===== src/rtl/ours_axi32_to_apb_if.sv =====
// Bus bundle for the single-beat AXI-to-APB4 bridge: the five AXI-style
// request/response channels on one side and one APB4 bus on the other.
// The slave modport is the bridge's view. The master modport is the view of
// whoever drives the requests and plays the APB peripheral.
interface ours_axi32_to_apb_if #(
    parameter int ADDR_W = 32
);
    // write address channel
    logic              awvalid;
    logic              awready;
    logic [11:0]       awid;
    logic [39:0]       awaddr;
    logic [2:0]        awprot;
    // write data channel
    logic              wvalid;
    logic              wready;
    logic [31:0]       wdata;
    logic [3:0]        wstrb;
    // read address channel
    logic              arvalid;
    logic              arready;
    logic [11:0]       arid;
    logic [39:0]       araddr;
    logic [2:0]        arprot;
    // read response channel
    logic              rvalid;
    logic              rready;
    logic [11:0]       rid;
    logic [31:0]       rdata;
    logic [1:0]        rresp;
    logic              rlast;
    // write response channel
    logic              bvalid;
    logic              bready;
    logic [11:0]       bid;
    logic [1:0]        bresp;
    // APB4 bus
    logic              psel;
    logic              penable;
    logic              pwrite;
    logic [ADDR_W-1:0] paddr;
    logic [31:0]       pwdata;
    logic [3:0]        pstrb;
    logic [2:0]        pprot;
    logic              pready;
    logic              pslverr;
    logic [31:0]       prdata;

    modport slave (
        input  awvalid, awid, awaddr, awprot,
        input  wvalid, wdata, wstrb,
        input  arvalid, arid, araddr, arprot,
        input  rready, bready,
        input  pready, pslverr, prdata,
        output awready, wready, arready,
        output rvalid, rid, rdata, rresp, rlast,
        output bvalid, bid, bresp,
        output psel, penable, pwrite, paddr, pwdata, pstrb, pprot
    );

    modport master (
        output awvalid, awid, awaddr, awprot,
        output wvalid, wdata, wstrb,
        output arvalid, arid, araddr, arprot,
        output rready, bready,
        output pready, pslverr, prdata,
        input  awready, wready, arready,
        input  rvalid, rid, rdata, rresp, rlast,
        input  bvalid, bid, bresp,
        input  psel, penable, pwrite, paddr, pwdata, pstrb, pprot
    );
endinterface


===== src/rtl/ours_axi32_to_apb.sv =====
// Single-beat AXI-to-APB4 bridge. It serves one transaction at a time and
// alternates between reads and writes when both are waiting. Addresses
// outside the window get DECERR without any APB cycle. An APB access that
// stalls too long is cut off with SLVERR.
// ADDR_W must be below 40 so that the window compare has upper bits to test.
module ours_axi32_to_apb #(
    parameter int          ADDR_W    = 32,
    parameter logic [39:0] BASE_ADDR = 40'h0,
    parameter int          TIMEOUT   = 256
) (
    input  logic               clk,
    input  logic               rstn,
    ours_axi32_to_apb_if.slave bus
);

    localparam logic [1:0] RESP_OKAY   = 2'b00;
    localparam logic [1:0] RESP_SLVERR = 2'b10;
    localparam logic [1:0] RESP_DECERR = 2'b11;

    // The counter only needs to reach TIMEOUT-1. TIMEOUT=0 turns the cut-off off.
    localparam int               CNT_W      = (TIMEOUT > 1) ? $clog2(TIMEOUT) : 1;
    localparam logic [CNT_W-1:0] CNT_LAST   = (TIMEOUT > 0) ? CNT_W'(TIMEOUT - 1) : '0;
    localparam logic             TIMEOUT_EN = (TIMEOUT > 0);

    typedef enum logic [2:0] {
        IDLE,
        SETUP,
        ACCESS,
        RESP_W,
        RESP_R
    } state_t;

    state_t            state_q;
    state_t            state_d;

    logic              wr_pend;
    logic              rd_pend;
    logic              grant_wr;
    logic              grant_rd;
    logic              req_hit;
    logic              timeout_hit;

    logic              last_wr_q;
    logic              is_wr_q;
    logic [CNT_W-1:0]  cnt_q;

    logic              psel_q;
    logic              penable_q;
    logic [ADDR_W-1:0] paddr_q;
    logic [31:0]       pwdata_q;
    logic [3:0]        pstrb_q;
    logic [2:0]        pprot_q;
    logic              rvalid_q;
    logic              bvalid_q;
    logic [11:0]       rid_q;
    logic [11:0]       bid_q;
    logic [31:0]       rdata_q;
    logic [1:0]        resp_q;

    // An address hits the window when its bits above the APB address match the base.
    function automatic logic win_hit(input logic [39:0] addr);
        return addr[39:ADDR_W] == BASE_ADDR[39:ADDR_W];
    endfunction

    assign wr_pend = bus.awvalid & bus.wvalid;
    assign rd_pend = bus.arvalid;

    // The ready signals come straight from the grant, so they rise only in IDLE.
    assign bus.awready = grant_wr;
    assign bus.wready  = grant_wr;
    assign bus.arready = grant_rd;

    assign bus.psel    = psel_q;
    assign bus.penable = penable_q;
    assign bus.pwrite  = is_wr_q;
    assign bus.paddr   = paddr_q;
    assign bus.pwdata  = pwdata_q;
    assign bus.pstrb   = pstrb_q;
    assign bus.pprot   = pprot_q;
    assign bus.rvalid  = rvalid_q;
    assign bus.rid     = rid_q;
    assign bus.rdata   = rdata_q;
    assign bus.rresp   = resp_q;
    assign bus.rlast   = 1'b1;
    assign bus.bvalid  = bvalid_q;
    assign bus.bid     = bid_q;
    assign bus.bresp   = resp_q;

    // State register for the transaction sequencer.
    always_ff @(posedge clk or negedge rstn) begin
        if (!rstn) begin
            state_q <= IDLE;
        end else begin
            state_q <= state_d;
        end
    end

    // Arbitration, window decode, APB progress and the timeout decision.
    always_comb begin
        state_d     = state_q;
        grant_wr    = 1'b0;
        grant_rd    = 1'b0;
        req_hit     = 1'b0;
        timeout_hit = 1'b0;
        case (state_q)
            IDLE: begin
                if (wr_pend && (!rd_pend || !last_wr_q)) begin
                    grant_wr = 1'b1;
                    req_hit  = win_hit(bus.awaddr);
                    state_d  = req_hit ? SETUP : RESP_W;
                end else if (rd_pend) begin
                    grant_rd = 1'b1;
                    req_hit  = win_hit(bus.araddr);
                    state_d  = req_hit ? SETUP : RESP_R;
                end
            end
            SETUP: begin
                state_d = ACCESS;
            end
            ACCESS: begin
                timeout_hit = TIMEOUT_EN && !bus.pready && (cnt_q == CNT_LAST);
                if (bus.pready || timeout_hit) begin
                    state_d = is_wr_q ? RESP_W : RESP_R;
                end
            end
            RESP_W: begin
                if (bus.bready) begin
                    state_d = IDLE;
                end
            end
            RESP_R: begin
                if (bus.rready) begin
                    state_d = IDLE;
                end
            end
            default: begin
                state_d = IDLE;
            end
        endcase
    end

    // Bus control and valids are registered from the next state, so reset clears them at once.
    always_ff @(posedge clk or negedge rstn) begin
        if (!rstn) begin
            psel_q    <= 1'b0;
            penable_q <= 1'b0;
            rvalid_q  <= 1'b0;
            bvalid_q  <= 1'b0;
        end else begin
            psel_q    <= (state_d == SETUP) || (state_d == ACCESS);
            penable_q <= (state_d == ACCESS);
            rvalid_q  <= (state_d == RESP_R);
            bvalid_q  <= (state_d == RESP_W);
        end
    end

    // Count ACCESS cycles spent waiting for pready, and restart the count outside ACCESS.
    always_ff @(posedge clk or negedge rstn) begin
        if (!rstn) begin
            cnt_q <= '0;
        end else if ((state_q == ACCESS) && (state_d == ACCESS)) begin
            cnt_q <= cnt_q + CNT_W'(1);
        end else begin
            cnt_q <= '0;
        end
    end

    // Capture the granted request, then the APB result or the error outcome.
    always_ff @(posedge clk or negedge rstn) begin
        if (!rstn) begin
            last_wr_q <= 1'b0;
            is_wr_q   <= 1'b0;
            paddr_q   <= '0;
            pwdata_q  <= '0;
            pstrb_q   <= '0;
            pprot_q   <= '0;
            rid_q     <= '0;
            bid_q     <= '0;
            rdata_q   <= '0;
            resp_q    <= RESP_OKAY;
        end else begin
            if (grant_wr) begin
                last_wr_q <= 1'b1;
                is_wr_q   <= 1'b1;
                bid_q     <= bus.awid;
                paddr_q   <= bus.awaddr[ADDR_W-1:0];
                pprot_q   <= bus.awprot;
                pwdata_q  <= bus.wdata;
                pstrb_q   <= bus.wstrb;
                if (!req_hit) begin
                    resp_q  <= RESP_DECERR;
                    rdata_q <= '0;
                end
            end else if (grant_rd) begin
                last_wr_q <= 1'b0;
                is_wr_q   <= 1'b0;
                rid_q     <= bus.arid;
                paddr_q   <= bus.araddr[ADDR_W-1:0];
                pprot_q   <= bus.arprot;
                pwdata_q  <= '0;
                pstrb_q   <= '0;
                if (!req_hit) begin
                    resp_q  <= RESP_DECERR;
                    rdata_q <= '0;
                end
            end else if (state_q == ACCESS) begin
                if (bus.pready) begin
                    resp_q <= bus.pslverr ? RESP_SLVERR : RESP_OKAY;
                    if (!is_wr_q) begin
                        rdata_q <= bus.prdata;
                    end
                end else if (timeout_hit) begin
                    resp_q  <= RESP_SLVERR;
                    rdata_q <= '0;
                end
            end
        end
    end

endmodule


===== src/flat_wrapper.sv =====
// flat-port wrapper written by rule: the top's interface ports become plain ports
module ours_axi32_to_apb_flat 
#(
    parameter int          ADDR_W    = 32,
    parameter logic [39:0] BASE_ADDR = 40'h0,
    parameter int          TIMEOUT   = 256
)
  (clk, rstn, bus_awvalid, bus_awid, bus_awaddr, bus_awprot, bus_wvalid, bus_wdata, bus_wstrb, bus_arvalid, bus_arid, bus_araddr, bus_arprot, bus_rready, bus_bready, bus_pready, bus_pslverr, bus_prdata, bus_awready, bus_wready, bus_arready, bus_rvalid, bus_rid, bus_rdata, bus_rresp, bus_rlast, bus_bvalid, bus_bid, bus_bresp, bus_psel, bus_penable, bus_pwrite, bus_paddr, bus_pwdata, bus_pstrb, bus_pprot);
  ours_axi32_to_apb_if #(.ADDR_W(ADDR_W)) bus_i ();
  input  logic clk;
  input  logic rstn;
  input wire logic [$bits(bus_i.awvalid)-1:0] bus_awvalid;
  input wire logic [$bits(bus_i.awid)-1:0] bus_awid;
  input wire logic [$bits(bus_i.awaddr)-1:0] bus_awaddr;
  input wire logic [$bits(bus_i.awprot)-1:0] bus_awprot;
  input wire logic [$bits(bus_i.wvalid)-1:0] bus_wvalid;
  input wire logic [$bits(bus_i.wdata)-1:0] bus_wdata;
  input wire logic [$bits(bus_i.wstrb)-1:0] bus_wstrb;
  input wire logic [$bits(bus_i.arvalid)-1:0] bus_arvalid;
  input wire logic [$bits(bus_i.arid)-1:0] bus_arid;
  input wire logic [$bits(bus_i.araddr)-1:0] bus_araddr;
  input wire logic [$bits(bus_i.arprot)-1:0] bus_arprot;
  input wire logic [$bits(bus_i.rready)-1:0] bus_rready;
  input wire logic [$bits(bus_i.bready)-1:0] bus_bready;
  input wire logic [$bits(bus_i.pready)-1:0] bus_pready;
  input wire logic [$bits(bus_i.pslverr)-1:0] bus_pslverr;
  input wire logic [$bits(bus_i.prdata)-1:0] bus_prdata;
  output wire logic [$bits(bus_i.awready)-1:0] bus_awready;
  output wire logic [$bits(bus_i.wready)-1:0] bus_wready;
  output wire logic [$bits(bus_i.arready)-1:0] bus_arready;
  output wire logic [$bits(bus_i.rvalid)-1:0] bus_rvalid;
  output wire logic [$bits(bus_i.rid)-1:0] bus_rid;
  output wire logic [$bits(bus_i.rdata)-1:0] bus_rdata;
  output wire logic [$bits(bus_i.rresp)-1:0] bus_rresp;
  output wire logic [$bits(bus_i.rlast)-1:0] bus_rlast;
  output wire logic [$bits(bus_i.bvalid)-1:0] bus_bvalid;
  output wire logic [$bits(bus_i.bid)-1:0] bus_bid;
  output wire logic [$bits(bus_i.bresp)-1:0] bus_bresp;
  output wire logic [$bits(bus_i.psel)-1:0] bus_psel;
  output wire logic [$bits(bus_i.penable)-1:0] bus_penable;
  output wire logic [$bits(bus_i.pwrite)-1:0] bus_pwrite;
  output wire logic [$bits(bus_i.paddr)-1:0] bus_paddr;
  output wire logic [$bits(bus_i.pwdata)-1:0] bus_pwdata;
  output wire logic [$bits(bus_i.pstrb)-1:0] bus_pstrb;
  output wire logic [$bits(bus_i.pprot)-1:0] bus_pprot;
  assign bus_i.awvalid = bus_awvalid;
  assign bus_i.awid = bus_awid;
  assign bus_i.awaddr = bus_awaddr;
  assign bus_i.awprot = bus_awprot;
  assign bus_i.wvalid = bus_wvalid;
  assign bus_i.wdata = bus_wdata;
  assign bus_i.wstrb = bus_wstrb;
  assign bus_i.arvalid = bus_arvalid;
  assign bus_i.arid = bus_arid;
  assign bus_i.araddr = bus_araddr;
  assign bus_i.arprot = bus_arprot;
  assign bus_i.rready = bus_rready;
  assign bus_i.bready = bus_bready;
  assign bus_i.pready = bus_pready;
  assign bus_i.pslverr = bus_pslverr;
  assign bus_i.prdata = bus_prdata;
  assign bus_awready = bus_i.awready;
  assign bus_wready = bus_i.wready;
  assign bus_arready = bus_i.arready;
  assign bus_rvalid = bus_i.rvalid;
  assign bus_rid = bus_i.rid;
  assign bus_rdata = bus_i.rdata;
  assign bus_rresp = bus_i.rresp;
  assign bus_rlast = bus_i.rlast;
  assign bus_bvalid = bus_i.bvalid;
  assign bus_bid = bus_i.bid;
  assign bus_bresp = bus_i.bresp;
  assign bus_psel = bus_i.psel;
  assign bus_penable = bus_i.penable;
  assign bus_pwrite = bus_i.pwrite;
  assign bus_paddr = bus_i.paddr;
  assign bus_pwdata = bus_i.pwdata;
  assign bus_pstrb = bus_i.pstrb;
  assign bus_pprot = bus_i.pprot;
  ours_axi32_to_apb #(.ADDR_W(ADDR_W), .BASE_ADDR(BASE_ADDR), .TIMEOUT(TIMEOUT)) u_core (.clk(clk), .rstn(rstn), .bus(bus_i));
endmodule

===== config.mk =====
export PLATFORM = ihp-sg13g2
export DESIGN_NAME = ours_axi32_to_apb_flat
export DESIGN_NICKNAME = d
export VERILOG_FILES = /design/src/rtl/ours_axi32_to_apb_if.sv /design/src/rtl/ours_axi32_to_apb.sv /design/src/flat_wrapper.sv
export SDC_FILE = /design/constraint.sdc
export NUM_CORES = 1
export LEC_CHECK = 0
export BUFFER_PORTS_ARGS = -buffer_cell sg13g2_buf_2
export CAP_MARGIN = 30
export CORE_MARGIN = 35
export CORE_UTILIZATION = 35
export DETAILED_ROUTE_END_ITERATION = 6
export GPL_TIMING_DRIVEN = 0
export PLACE_DENSITY = 0.68
export SYNTH_ARGS = -nofsm -noshare
export SYNTH_HDL_FRONTEND = slang
export SYNTH_SLANG_ARGS = --single-unit

===== constraint.sdc =====
create_clock -name clk -period 1.1 [get_ports clk]
set_clock_uncertainty 0.05 [all_clocks]
set_input_delay 0.165 -clock clk [delete_from_list [all_inputs] [get_ports clk]]
set_output_delay 0.165 -clock clk [all_outputs]
set_load 0.01 [all_outputs]

===== ihp-sg13g2_excerpts/config.mk =====
# From ihp-sg13g2/config.mk (excerpt)
# A value set with ?= is a default, which the design's own settings replace.
export DONT_USE_CELLS += \
sg13g2_lgcp_1 \
sg13g2_sighold \
sg13g2_slgcp_1 \
sg13g2_dfrbp_2
export CORE_MARGIN ?= 17.5
export PLACE_DENSITY ?= 0.65
export MIN_ROUTING_LAYER    ?= Metal2
export MAX_ROUTING_LAYER    ?= Metal5

===== ihp-sg13g2_excerpts/tech.lef =====
# From ihp-sg13g2/lef/sg13g2_tech.lef (excerpt)
LAYER Metal1
  TYPE ROUTING ;
  DIRECTION HORIZONTAL ;
  PITCH 0.42 ;
  WIDTH 0.16 ;
END Metal1
LAYER Metal2
  TYPE ROUTING ;
  DIRECTION VERTICAL ;
  PITCH 0.48 ;
  WIDTH 0.20 ;
END Metal2
LAYER Metal3
  TYPE ROUTING ;
  DIRECTION HORIZONTAL ;
  PITCH 0.42 ;
  WIDTH 0.20 ;
END Metal3
LAYER Metal4
  TYPE ROUTING ;
  DIRECTION VERTICAL ;
  PITCH 0.48 ;
  WIDTH 0.20 ;
END Metal4
LAYER Metal5
  TYPE ROUTING ;
  DIRECTION HORIZONTAL ;
  PITCH 0.42 ;
  WIDTH 0.20 ;
END Metal5
# From ihp-sg13g2/lef/sg13g2_stdcell.lef (excerpt)
SITE CoreSite
  CLASS CORE ;
  SIZE 0.48 BY 3.78 ;
END CoreSite

===== ihp-sg13g2_excerpts/setRC.tcl =====
# From ihp-sg13g2/setRC.tcl (excerpt)
# kohm/um and pF/um, for estimates until the routed wires are extracted.
set_layer_rc -layer Metal2 -resistance 2.53519E-03 -capacitance 1.69121E-04
set_layer_rc -layer Metal3 -resistance 1.54329E-03 -capacitance 1.82832E-04
set_layer_rc -layer Metal4 -resistance 6.31424E-04 -capacitance 1.66454E-04
set_layer_rc -layer Metal5 -resistance 6.84051E-04 -capacitance 8.57431E-05
set_wire_rc -signal -resistance 2.07259E-03 -capacitance 1.73072E-04
set_wire_rc -clock -resistance 2.48603E-03 -capacitance 1.44812E-04

===== ihp-sg13g2_excerpts/cells.lib =====
/* An excerpt, not the whole library; the values are those that the flow read. Cells: for some kinds
   of gate, the type with the most total area after synthesis of the first run. It also covers part
   of the worst setup path after synthesis of the first run. Delay tables are given for some arcs of
   that path, cut to the rows and columns near its slews and loads. Other cells, attributes and
   tables are omitted. */
/* ihp-sg13g2/lib/sg13g2_stdcell_typ_1p20V_25C.lib */
library (sg13g2_stdcell_typ_1p20V_25C) {
  delay_model : table_lookup;
  capacitive_load_unit (1,pf);
  leakage_power_unit : "1pW";
  time_unit : "1ns";
  voltage_unit : "1V";
  input_threshold_pct_fall : 50;
  input_threshold_pct_rise : 50;
  nom_temperature : 25;
  nom_voltage : 1.2;
  output_threshold_pct_fall : 50;
  output_threshold_pct_rise : 50;
  slew_lower_threshold_pct_fall : 20;
  slew_lower_threshold_pct_rise : 20;
  slew_upper_threshold_pct_fall : 80;
  slew_upper_threshold_pct_rise : 80;
  operating_conditions (sg13g2_stdcell_typ_1p20V_25C) {
    process : 1;
    temperature : 25;
    voltage : 1.2;
  }
  lu_table_template (TIMING_DELAY_7x7ds1) {
    variable_1 : input_net_transition;
    variable_2 : total_output_net_capacitance;
  }
  cell (sg13g2_and3_1) {
    area : 12.7008;
    pin (X) {
      direction : "output";
      function : "(A*B*C)";
      timing () {
        related_pin : "A";
        timing_sense : positive_unate;
        timing_type : combinational;
        cell_rise (TIMING_DELAY_7x7ds1) {
          index_1 ("0.0966, 0.174, 0.3294");
          index_2 ("0.001, 0.0234");
          values ( \
            "0.1217, 0.197818", \
            "0.144849, 0.222502", \
            "0.178454, 0.258423" \
          );
        }
      }
    }
    pin (A) {
      direction : "input";
      capacitance : 0.00253572;
    }
    pin (B) {
      direction : "input";
      capacitance : 0.00251441;
    }
    pin (C) {
      direction : "input";
      capacitance : 0.00252248;
    }
  }
  cell (sg13g2_buf_4) {
    area : 14.5152;
    pin (X) {
      direction : "output";
      function : "A";
      timing () {
        related_pin : "A";
        timing_sense : positive_unate;
        timing_type : combinational;
        cell_fall (TIMING_DELAY_7x7ds1) {
          index_1 ("0.0186, 0.0966, 0.174");
          index_2 ("0.001, 0.0936, 0.156");
          values ( \
            "0.0624446, 0.126646, 0.162059", \
            "0.0998451, 0.165055, 0.200625", \
            "0.124525, 0.191821, 0.227359" \
          );
        }
      }
    }
    pin (A) {
      direction : "input";
      capacitance : 0.00370215;
    }
  }
  cell (sg13g2_buf_8) {
    area : 23.5872;
    pin (X) {
      direction : "output";
      function : "A";
      timing () {
        related_pin : "A";
        timing_sense : positive_unate;
        timing_type : combinational;
        cell_rise (TIMING_DELAY_7x7ds1) {
          index_1 ("0.0186, 0.0966");
          index_2 ("0.001, 0.1872");
          values ( \
            "0.0558704, 0.128711", \
            "0.0936785, 0.167695" \
          );
        }
      }
    }
    pin (A) {
      direction : "input";
      capacitance : 0.00856578;
    }
  }
  cell (sg13g2_dfrbpq_1) {
    area : 48.9888;
    cell_leakage_power : 510.516;
    pin (Q) {
      direction : "output";
      function : "IQ";
      timing () {
        related_pin : "CLK";
        timing_sense : non_unate;
        timing_type : rising_edge;
        cell_fall (TIMING_DELAY_7x7ds1) {
          index_1 ("0.0186, 0.0966");
          index_2 ("0.001, 0.0234, 0.039");
          values ( \
            "0.154285, 0.209118, 0.243731", \
            "0.191894, 0.246853, 0.281603" \
          );
        }
      }
    }
    pin (CLK) {
      direction : "input";
      capacitance : 0.00276968;
    }
    pin (D) {
      direction : "input";
      capacitance : 0.00141962;
    }
    pin (RESET_B) {
      direction : "input";
      capacitance : 0.00508666;
    }
    ff (IQ,IQN) {
      clear : "RESET_B'";
      clocked_on : "CLK";
      next_state : "D";
    }
  }
  cell (sg13g2_inv_1) {
    area : 5.4432;
    cell_leakage_power : 63.0032;
    pin (Y) {
      direction : "output";
      function : "!(A)";
    }
    pin (A) {
      direction : "input";
      capacitance : 0.00286745;
    }
  }
  cell (sg13g2_mux2_1) {
    area : 18.144;
    cell_leakage_power : 246.339;
    pin (X) {
      direction : "output";
      function : "(!S*A0)+(S*A1)";
      timing () {
        related_pin : "A0";
        timing_sense : positive_unate;
        timing_type : combinational;
        cell_fall (TIMING_DELAY_7x7ds1) {
          index_1 ("0.0186, 0.0966");
          index_2 ("0.001, 0.0234, 0.039");
          values ( \
            "0.0971854, 0.171616, 0.209093", \
            "0.128783, 0.204304, 0.241968" \
          );
        }
      }
    }
    pin (A0) {
      direction : "input";
      capacitance : 0.00278055;
    }
    pin (A1) {
      direction : "input";
      capacitance : 0.00288461;
    }
    pin (S) {
      direction : "input";
      capacitance : 0.00505031;
    }
  }
  cell (sg13g2_nor3_2) {
    area : 16.3296;
    pin (Y) {
      direction : "output";
      function : "!(A+B+C)";
      timing () {
        related_pin : "B";
        timing_sense : negative_unate;
        timing_type : combinational;
        cell_rise (TIMING_DELAY_7x7ds1) {
          index_1 ("0.0186, 0.0966, 0.174");
          index_2 ("0.001, 0.0468");
          values ( \
            "0.0646975, 0.269395", \
            "0.0892436, 0.298488", \
            "0.103805, 0.324675" \
          );
        }
      }
    }
    pin (A) {
      direction : "input";
      capacitance : 0.00575969;
    }
    pin (B) {
      direction : "input";
      capacitance : 0.0057518;
    }
    pin (C) {
      direction : "input";
      capacitance : 0.00557185;
    }
  }
}

# == Yosys cells after proc, flatten, opt, wreduce, memory -nomap -nowiden ==
# Cells that the tools add are included.
# totals
reg_bits,145
in_bits,187
out_inout_bits,140
# op_classes
addsub,1
eq_ne,10
muxes,43
n_bitwise,2
n_reduce_logical,18
# ops
op,count
$mux 32,11
$mux 3,9
$logic_not 8->1,2
$mux 2,8
$pmux 3 s5,1
$eq 3x2->1 const B,4
$mux 1,11
$add 8x1->8 const B,1
$eq 8x8->1 const B,1
$mux 4,2
$mux 8,1
$eq 3x1->1 const B,2
$eq 3x3->1 const B,2
$ne 4x4->1 const B,1
$reduce_and 2->1,2
$reduce_bool 4->1,1
$logic_and 1x1->1,3
$logic_not 1->1,3
$logic_not 3->1,1
$logic_or 1x1->1,3
$reduce_and 3->1,1
$reduce_bool 3->1,1
$reduce_bool 2->1,1
$and 1x1->1,1
$not 1->1,1

# == Logic depth before layout (Yosys ltp) ==
# Gate-level depths: netlist of the first run.
# logic_depth
ltp_word,8
mapped_depth,8
depth_no_buf,5

# == Worst setup path before layout of the first run ==
# OpenSTA, ideal clock, no wires.
# synth_path
path_kind,reg-to-reg
from,register u_core.state_q[0]
to,"register u_core.paddr_q[0], in the netlist u_core.bus.paddr[0]"
arrival_ps,1032
setup_slack_ps,-104
path_stages_with_launch,8
path_buffers,3
synth_period_minus_slack_ps,1204
path_cell_list,dfrbpq_1 buf_4 nor3_2 and3_1 buf_8 buf_8 mux2_1 mux2_1
# synth_via
elab_chain_len,3
# synth_lines
item,line,rtl
"start, declared",ours_axi32_to_apb.sv:33,state_t state_q;
"start signal, assigned",ours_axi32_to_apb.sv:94,state_q <= state_d;
$logic_not 3->1 (*),ours_axi32_to_apb.sv:105,case (state_q)
$mux 1,ours_axi32_to_apb.sv:105,
$mux 32 / $reduce_bool 2->1 (equally long branches),n/a,
"end signal, assigned",ours_axi32_to_apb.sv:186,paddr_q <= bus.awaddr[ADDR_W-1:0];
"end signal, assigned",ours_axi32_to_apb.sv:198,paddr_q <= bus.araddr[ADDR_W-1:0];
"end, declared",ours_axi32_to_apb.sv:49,logic [ADDR_W-1:0] paddr_q;
# Mark *: on every way between the ends. The rest lies on a longest branch, timed or not.
# A chain may end at the register's enable or synchronous reset.

# == Worst setup path after layout of the first run ==
# layout_path
from,register u_core.state_q[1]
to,"register u_core.bid_q[7], in the netlist u_core.bus.bid[7]"
# layout_via
elab_chain_len,2
# layout_lines
item,line,rtl
$logic_not 3->1,ours_axi32_to_apb.sv:105,
$mux 1,ours_axi32_to_apb.sv:105,
"end signal, assigned",ours_axi32_to_apb.sv:185,bid_q <= bus.awid;
"end, declared",ours_axi32_to_apb.sv:56,logic [11:0] bid_q;
# No other way between the ends.

# == Cells and area after synthesis of the first run, for the excerpt's cell types ==
# synth_cells_by_type
cell,count,total_area_um2
dfrbpq_1,144,7054.4
mux2_1,94,1705.5
inv_1,74,402.8
buf_8,13,306.6
buf_4,5,72.6
nor3_2,2,32.7
and3_1,2,25.4
other types (28),187,1809.4
all cells,521,11409.4

# == Slew, load and delay along the worst setup path after synthesis of the first run ==
# OpenSTA, ideal clock, no wires.
# synth_launch
path_kind,reg-to-reg
launch_clock_arrival_ns,0.0000
# synth_path_arcs
cell,arc,edges,input_transition_ns,fanout,load_cap_pF,cell_delay_ns,out_arrival_ns
dfrbpq_1,CLK to Q,rise to fall,0.0000,1,0.0036,0.1515,0.1515
buf_4,A to X,fall to fall,0.0218,8,0.0315,0.0851,0.2367
nor3_2,B to Y,fall to rise,0.0386,7,0.0259,0.1830,0.4197
and3_1,A to X,rise to rise,0.1995,1,0.0087,0.1772,0.5969
buf_8,A to X,rise to rise,0.0581,5,0.0465,0.0930,0.6899
buf_8,A to X,rise to rise,0.0380,10,0.0510,0.0849,0.7748
mux2_1,S to X,rise to fall,0.0393,1,0.0027,0.1526,0.9274
mux2_1,A0 to X,fall to fall,0.0340,1,0.0014,0.1049,1.0322
# synth_path_end
arrival_ns,1.0322
required_time_ns,0.9281
setup_slack_ns,-0.1041

==> impl_metrics.ini, run 1 <==
[critical_path]
critical_path_class = flop to flop
r2r_start = u_core.state_q[1]
critPathLaunch = u_core.state_q[1]
crit_path_end_kind = flop
crit_fanout = 8
start_kind = flop
worstPathRequired_ns = 1.29
critPathArrivalTime_ns = 1.64

[grt]
grtUsageTotal_pct = 8.303
grt_pass1_wl_um = 56030
antenna_found_initial = 0
grt_max_degree = 17
grt-ovfl-total = 0
grt_pass1_vias = 6451

[timing]
hold_viol = 0
setup_violations = 135
relSlewSlack_pct = 85.58
post-route-min-period_ns = 1.452
worst_pin_slew_ns = 0.3616
drv_slew = 0
drv_fanout = 1
fin_tns_setup_ns = -27.07
setup_slack_ns = -0.3516
post-route-period-util_pct = 132.0
fmax_mhz = 688.9
rsz0062_at_grt = true

[cts]
clockRootBuffer = buf_8
cts_tree = done
cts_buffers = 49
insertion_delay_ns = 0.36
cts.clk_slew.worst_paths_ns = 0.03
cts.path.max_buffers = 3
numClockSinks = 144
htree_levels = 5

[synth]
ys_ff_latch = 144
syn-instance-count = 521
netlist_area_um2 = 11410
synth_top_flop_cell = dfrbpq_1
ys_top_cells_by_area = dfrbpq_1 62%, mux2_1 15%, inv_1 3.5%
yosysTopAreaCell = dfrbpq_1
synth_top_area_share_pct = 61.83
synthTopCellsByCount = 144 x dfrbpq_1, 94 x mux2_1, 74 x inv_1
post-synth-top-count-cell = dfrbpq_1
synth_seq_area_share_pct = 61.83
ys_warn_count = 1
synth_cell_types = 35
syn_avg_cell_area_um2 = 21.90
syn-num-nets = 708

[layout]
antenna_cells = 0
nNetsFinal = 1295
regArea_um2 = 7069
fillers = 1472
drive_above_1_share_pct = 44.30
multiInputGateArea_um2 = 3509
syn_to_final_growth_pct = 76.31
stdcell_count = 1122

[floorplanning]
die_area_um2 = 62780
io_pins = 327
start_util_pct = 35.59
die_h_um = 250.6
n_tap_cell = 0
coreArea_um2 = 32060
row_count = 47
fp.dieW_um = 250.6

[pwr]
power_density_nw_per_um2 = 1317
power_frac_clock_pct = 23.8
p_int_mw = 20.03
p_seq_share_pct = 41.6
p_leak_nw = 988.8
ir_worst_vdd_v = 0.01744
netSwitchingFraction_pct = 24.37
combPwrFrac_pct = 34.6
p_sw_mw = 6.456
p_total_mw = 26.49

[drt]
metal3_length_um = 16930
wl_metal2_um = 23970
routed_wl_um = 42050
first_pass_iters = 5
antenna_left = 0
highest_layer = Metal5
drc = 0
post_drt_via_cell_ratio = 5.573
wl_per_cell_um = 37.48
wl_metal4_um = 1125
drt_iter0_drc = 364
vias = 6253

[hold_path]
worstHoldPathType = input pin to flop
worstHoldStart = bus_awaddr[21]

[job]
cap_violations = 0

[place]
hpwlAfterDp_um = 30600
pre_cts_slack_ns = -0.8386
placedCellCount = 896
gp_congestion = 0.6080
io_buffer_count = 325

[run_status]
violations = max-fanout violations, negative setup slack
run_status = finished with violations
[stage by stage]
stage	hold WS, ns	instance area, um2	util (%)
2_1_floorplan	0.2106	11460	-
3_3_place_gp	0.2362	14410	44.93
3_5_place_dp	0.2376	14770	46.06
4_1_cts	0.005245	19500	60.80
5_1_grt	0.005047	20120	62.74
6_report	0.03464	20120	62.74
[logic make-up after synthesis]
kind of cell,after synthesis,share of synthesized area (%)
other,1,0.06361
XOR/XNOR,7,0.8906
flip-flops,144,61.83
AND/OR/NAND/NOR,87,6.822
buffers and inverters,106,8.158
multiplexers,94,14.95
AO/OA/AOI/OAI,82,7.287
[layout make-up]
type	instances	share of cell area, %
Inverter	74	2.011
Sequential cell	144	35.14
Multi-Input combinational cell	270	17.44
Buffer	26	3.472
Clock inverter	16	0.4329
Timing Repair Buffer	542	33.99
Clock buffer	49	7.477
Tie cell	1	0.03607
[critical path, cell delays in order (launching register included)]
cell and delay, ns:
dfrbpq_2 0.19, nor3_2 0.10, and3_1 0.15, buf_8 0.09, buf_16 0.07, buf_16 0.06, buf_1 0.10, buf_16 0.09
buf_16 0.07, buf_16 0.06, buf_16 0.06, buf_16 0.07, mux2_1 0.16
[power by group through the flow]
stage,combinational (mW),sequential (mW),clock [mW]
final,9.17,11.0,6.29
after global routing,9.72,11.2,6.61
after CTS,8.45,11.0,6.31
after detailed placement,6.29,11.0,0
after global placement,6.05,11.0,0
after floorplan,2.64,11.4,0
[state kept, by name, indices dropped and copies added, names as in the netlist]
| signal | cells |
|---|---|
| u_core.last_wr_q | 1 |
| u_core.bus.penable | 1 |
| u_core.bus.pwdata | 32 |
| u_core.bus.pstrb | 4 |
| u_core.bus.paddr | 32 |
| u_core.state_q | 2 |
| u_core.bus.rid | 12 |
| u_core.cnt_q | 8 |
| u_core.bus.bvalid | 1 |
| u_core.bus.rvalid | 1 |
| u_core.bus.pprot | 3 |
| u_core.bus.bresp | 2 |
| u_core.bus.bid | 12 |
| u_core.bus.rdata | 32 |
| u_core.bus.psel | 1 |
[cells in the final DEF, fill, tap and decap left out, types with 8 or more instances in the layout]
master and instances:
buf_2 332, dfrbpq_1 136, dlygate4sd3_1 95, mux2_1 94, inv_1 89, buf_1 67, buf_8 63, buf_16 53
o21ai_1 38, a22oi_1 37, nand2_1 25, nand2_2 18, dfrbpq_2 8
[final timing paths]
check / end / slack [ns] / depth (start not counted)
max in group asynchronous: u_core.bus.rid[6] / 0.25 / 4
hold / removal: u_core.bus.paddr[21] / 0.03 / 3
setup / recovery: u_core.bus.bid[7] / -0.35 / 12
setup reg to reg: u_core.bus.bid[7] / -0.35 / 12
min in group asynchronous: u_core.bus.paddr[5] / 0.19 / 2
hold reg to reg: u_core.cnt_q[0] / 0.23 / 1
[metal layers]
metal	global-route usage [%]	vias to the layer above
Metal1	-	3070
Metal2	21.93	3014
Metal5	0	-
Metal3	12.19	165
Metal4	0.1310	4
[what timing repair did]
item | in CTS | in global routing
setup buffers | 54 | 26
pin swaps | 21 | 30
endpoints found under the hold margin | 94 | 0
endpoints found under the setup margin | 137 | 146
hold buffers | 95 | 0
resized for setup | 133 | 74
Power figures use the tool's default switching activity.
==> run 2: changes to the inputs <==
==> constraint.sdc (replaced) <==
create_clock -name clk -period 1.2 [get_ports clk]
set_clock_uncertainty 0.05 [all_clocks]
set_input_delay 0.18 -clock clk [delete_from_list [all_inputs] [get_ports clk]]
set_output_delay 0.18 -clock clk [all_outputs]
set_load 0.01 [all_outputs]
==> impl_metrics.ini, run 2 (synthesis gave the netlist of run 1 again) <==
[layout]
antenna_cells = 0
multiInputGateArea_um2 = 3446
regArea_um2 = 7067
fillers = 1555
syn_to_final_growth_pct = 66.12
nNetsFinal = 1267
layout_common_cells = 332 x buf_2, 137 x dfrbpq_1, 94 x mux2_1, 93 x dlygate4sd3_1, 90 x inv_1
drive_above_1_share_pct = 41.59
final_common_cell = buf_2
stdcell_area_um2 = 18960

[drt]
drc = 0
wl_per_cell_um = 37.17
post_drt_via_cell_ratio = 5.543
drt_iter0_drc = 425
vias = 6064
first_pass_iters = 4
routed_wl_um = 40670
antenna_left = 0

[floorplanning]
coreArea_um2 = 32060
fp.dieW_um = 250.6
die_h_um = 250.6
start_util_pct = 35.59
die_area_um2 = 62780
row_count = 47
n_tap_cell = 0
io_pins = 327

[timing]
post-route-period-util_pct = 115.7
hold_viol = 0
rsz0062_at_grt = true
setup_slack_ns = -0.1886
relSlewSlack_pct = 86.77
setup_violations = 97
drv_slew = 0
fin_tns_setup_ns = -9.087
worst_pin_slew_ns = 0.3318
post-route-min-period_ns = 1.389
drv_fanout = 1
fmax_mhz = 720.2

[pwr]
power_density_nw_per_um2 = 1203
p_leak_nw = 1030
ir_worst_vdd_v = 0.01282

[critical_path]
r2r_start = u_core.bus.rvalid
max_stage_delay_ns = 0.19
start_kind = flop
r2r_cells = 11
crit_path_end_kind = primary output
critical_path_class = flop to primary output
path_cells = nor3_2, and3_1, buf_8, buf_16, buf_16, buf_1, buf_2
crit_fanout = 4
crit_path_top_delay_cell = dfrbpq_2
critPathArrivalTime_ns = 1.16
r2r_slack_ns = -0.18
critPathMostFrequentCell = buf_16
worstPathRequired_ns = 0.97
path_buf_inv = 5
r2r_end = u_core.bus.bid[4]
critPathTopFamily = buffers and inverters

[grt]
grt_max_degree = 17
grtUsageTotal_pct = 8.123
grt_pass1_vias = 6233
grt_pass1_wl_um = 54300
grt-ovfl-total = 0
antenna_found_initial = 0

[cts]
clockRootBuffer = buf_8
htree_levels = 5
numClockSinks = 144
cts_buffers = 49
cts.path.max_buffers = 3
cts.clk_slew.worst_paths_ns = 0.03
insertion_delay_ns = 0.36
cts_tree = done

[place]
dpl_cell_area_um2 = 14720
hpwlAfterDp_um = 30170
gp_congestion = 0.6199
pre_cts_slack_ns = -0.8357
io_buffer_count = 325

[hold_path]
worstHoldPathType = input pin to flop
worstHoldStart = bus_awaddr[28]
whs_endpoint = u_core.bus.paddr[28]
hold_depth = 3

[run_status]
run_status = finished with violations
violations = max-fanout violations, negative setup slack

[job]
cap_violations = 0
-- run 2: changes by cell type in the layout (fill, tap and decap cells not counted), moves of 4 or more --
| cell | delta |
|---|---|
| nand2_1 | +14 |
| nand2_2 | -14 |
| buf_4 | +4 |
| buf_16 | -22 |
| buf_8 | -4 |
| buf_1 | -4 |
-- run 2: area by class of cell --
cell class              count  share of cell area [%]
plain buffers              30                   3.446
clock buffers              49                   7.935
clock inverters            16                  0.4595
inverters                  74                   2.125
multi-input cells         270                   18.18
flip-flops and latches    144                   37.28
tie cells                   1                 0.03829
repair buffers            510                   30.54
-- run 2: how the worst max path moves through the flow --
stage / slack (ns) / cells past startpoint / end / start
after floorplan: 0.01 / 7 / u_core.bus.paddr[0] / u_core.state_q[0]
after global placement: -1.10 / 1 / u_core.bus.bid[6] / rstn
after detailed placement: -0.84 / 11 / bus_wready / u_core.state_q[0]
after CTS: -0.39 / 10 / bus_wready / u_core.state_q[0]
after global routing: -0.26 / 7 / bus_wready / u_core.bus.rvalid
final: -0.19 / 7 / bus_wready / u_core.bus.rvalid
-- run 2: tightest hold or removal path, stage by stage --
cell    delay [ns]
buf_2         0.05
mux2_1        0.08
mux2_1        0.09
-- run 2: timing repair --
item                                    in CTS  in global routing
hold endpoints to repair                    93                  0
endpoints found under the setup margin     131                142
hold buffers                                93                  0
setup buffers                               17                 30
pin swaps                                    5                 20
gates resized for setup                     50                 69
-- run 2: where the power goes --
part           total, mW  internal (mW)  switching (mW)
sequential          10.1           9.40           0.698
clock               5.74           3.99            1.75
combinational       6.97           3.89            3.08
total               22.8           17.3            5.53
-- run 2: per-stage QoR --
step                      power, mW  std cells  hold slack, ns  util (%)
after floorplan               12.81        521          0.2256         -
after global placement        15.58        846          0.2365     44.78
after detailed placement      15.79        896          0.2385     45.91
after CTS                     22.15       1069         0.02333     57.24
after global routing          23.77       1094         0.02711     59.12
final                         22.81       1094         0.04573     59.12
-- run 2: metal layers --
layer	wire length (um)	GRT usage, %	share of wire, %	vias to the layer above
Metal5	7	0	0.017	-
Metal3	17890	13.08	44	179
Metal2	21240	20.02	52	2867
Metal4	1525	0.1034	3.8	2
Metal1	-	-	-	3016
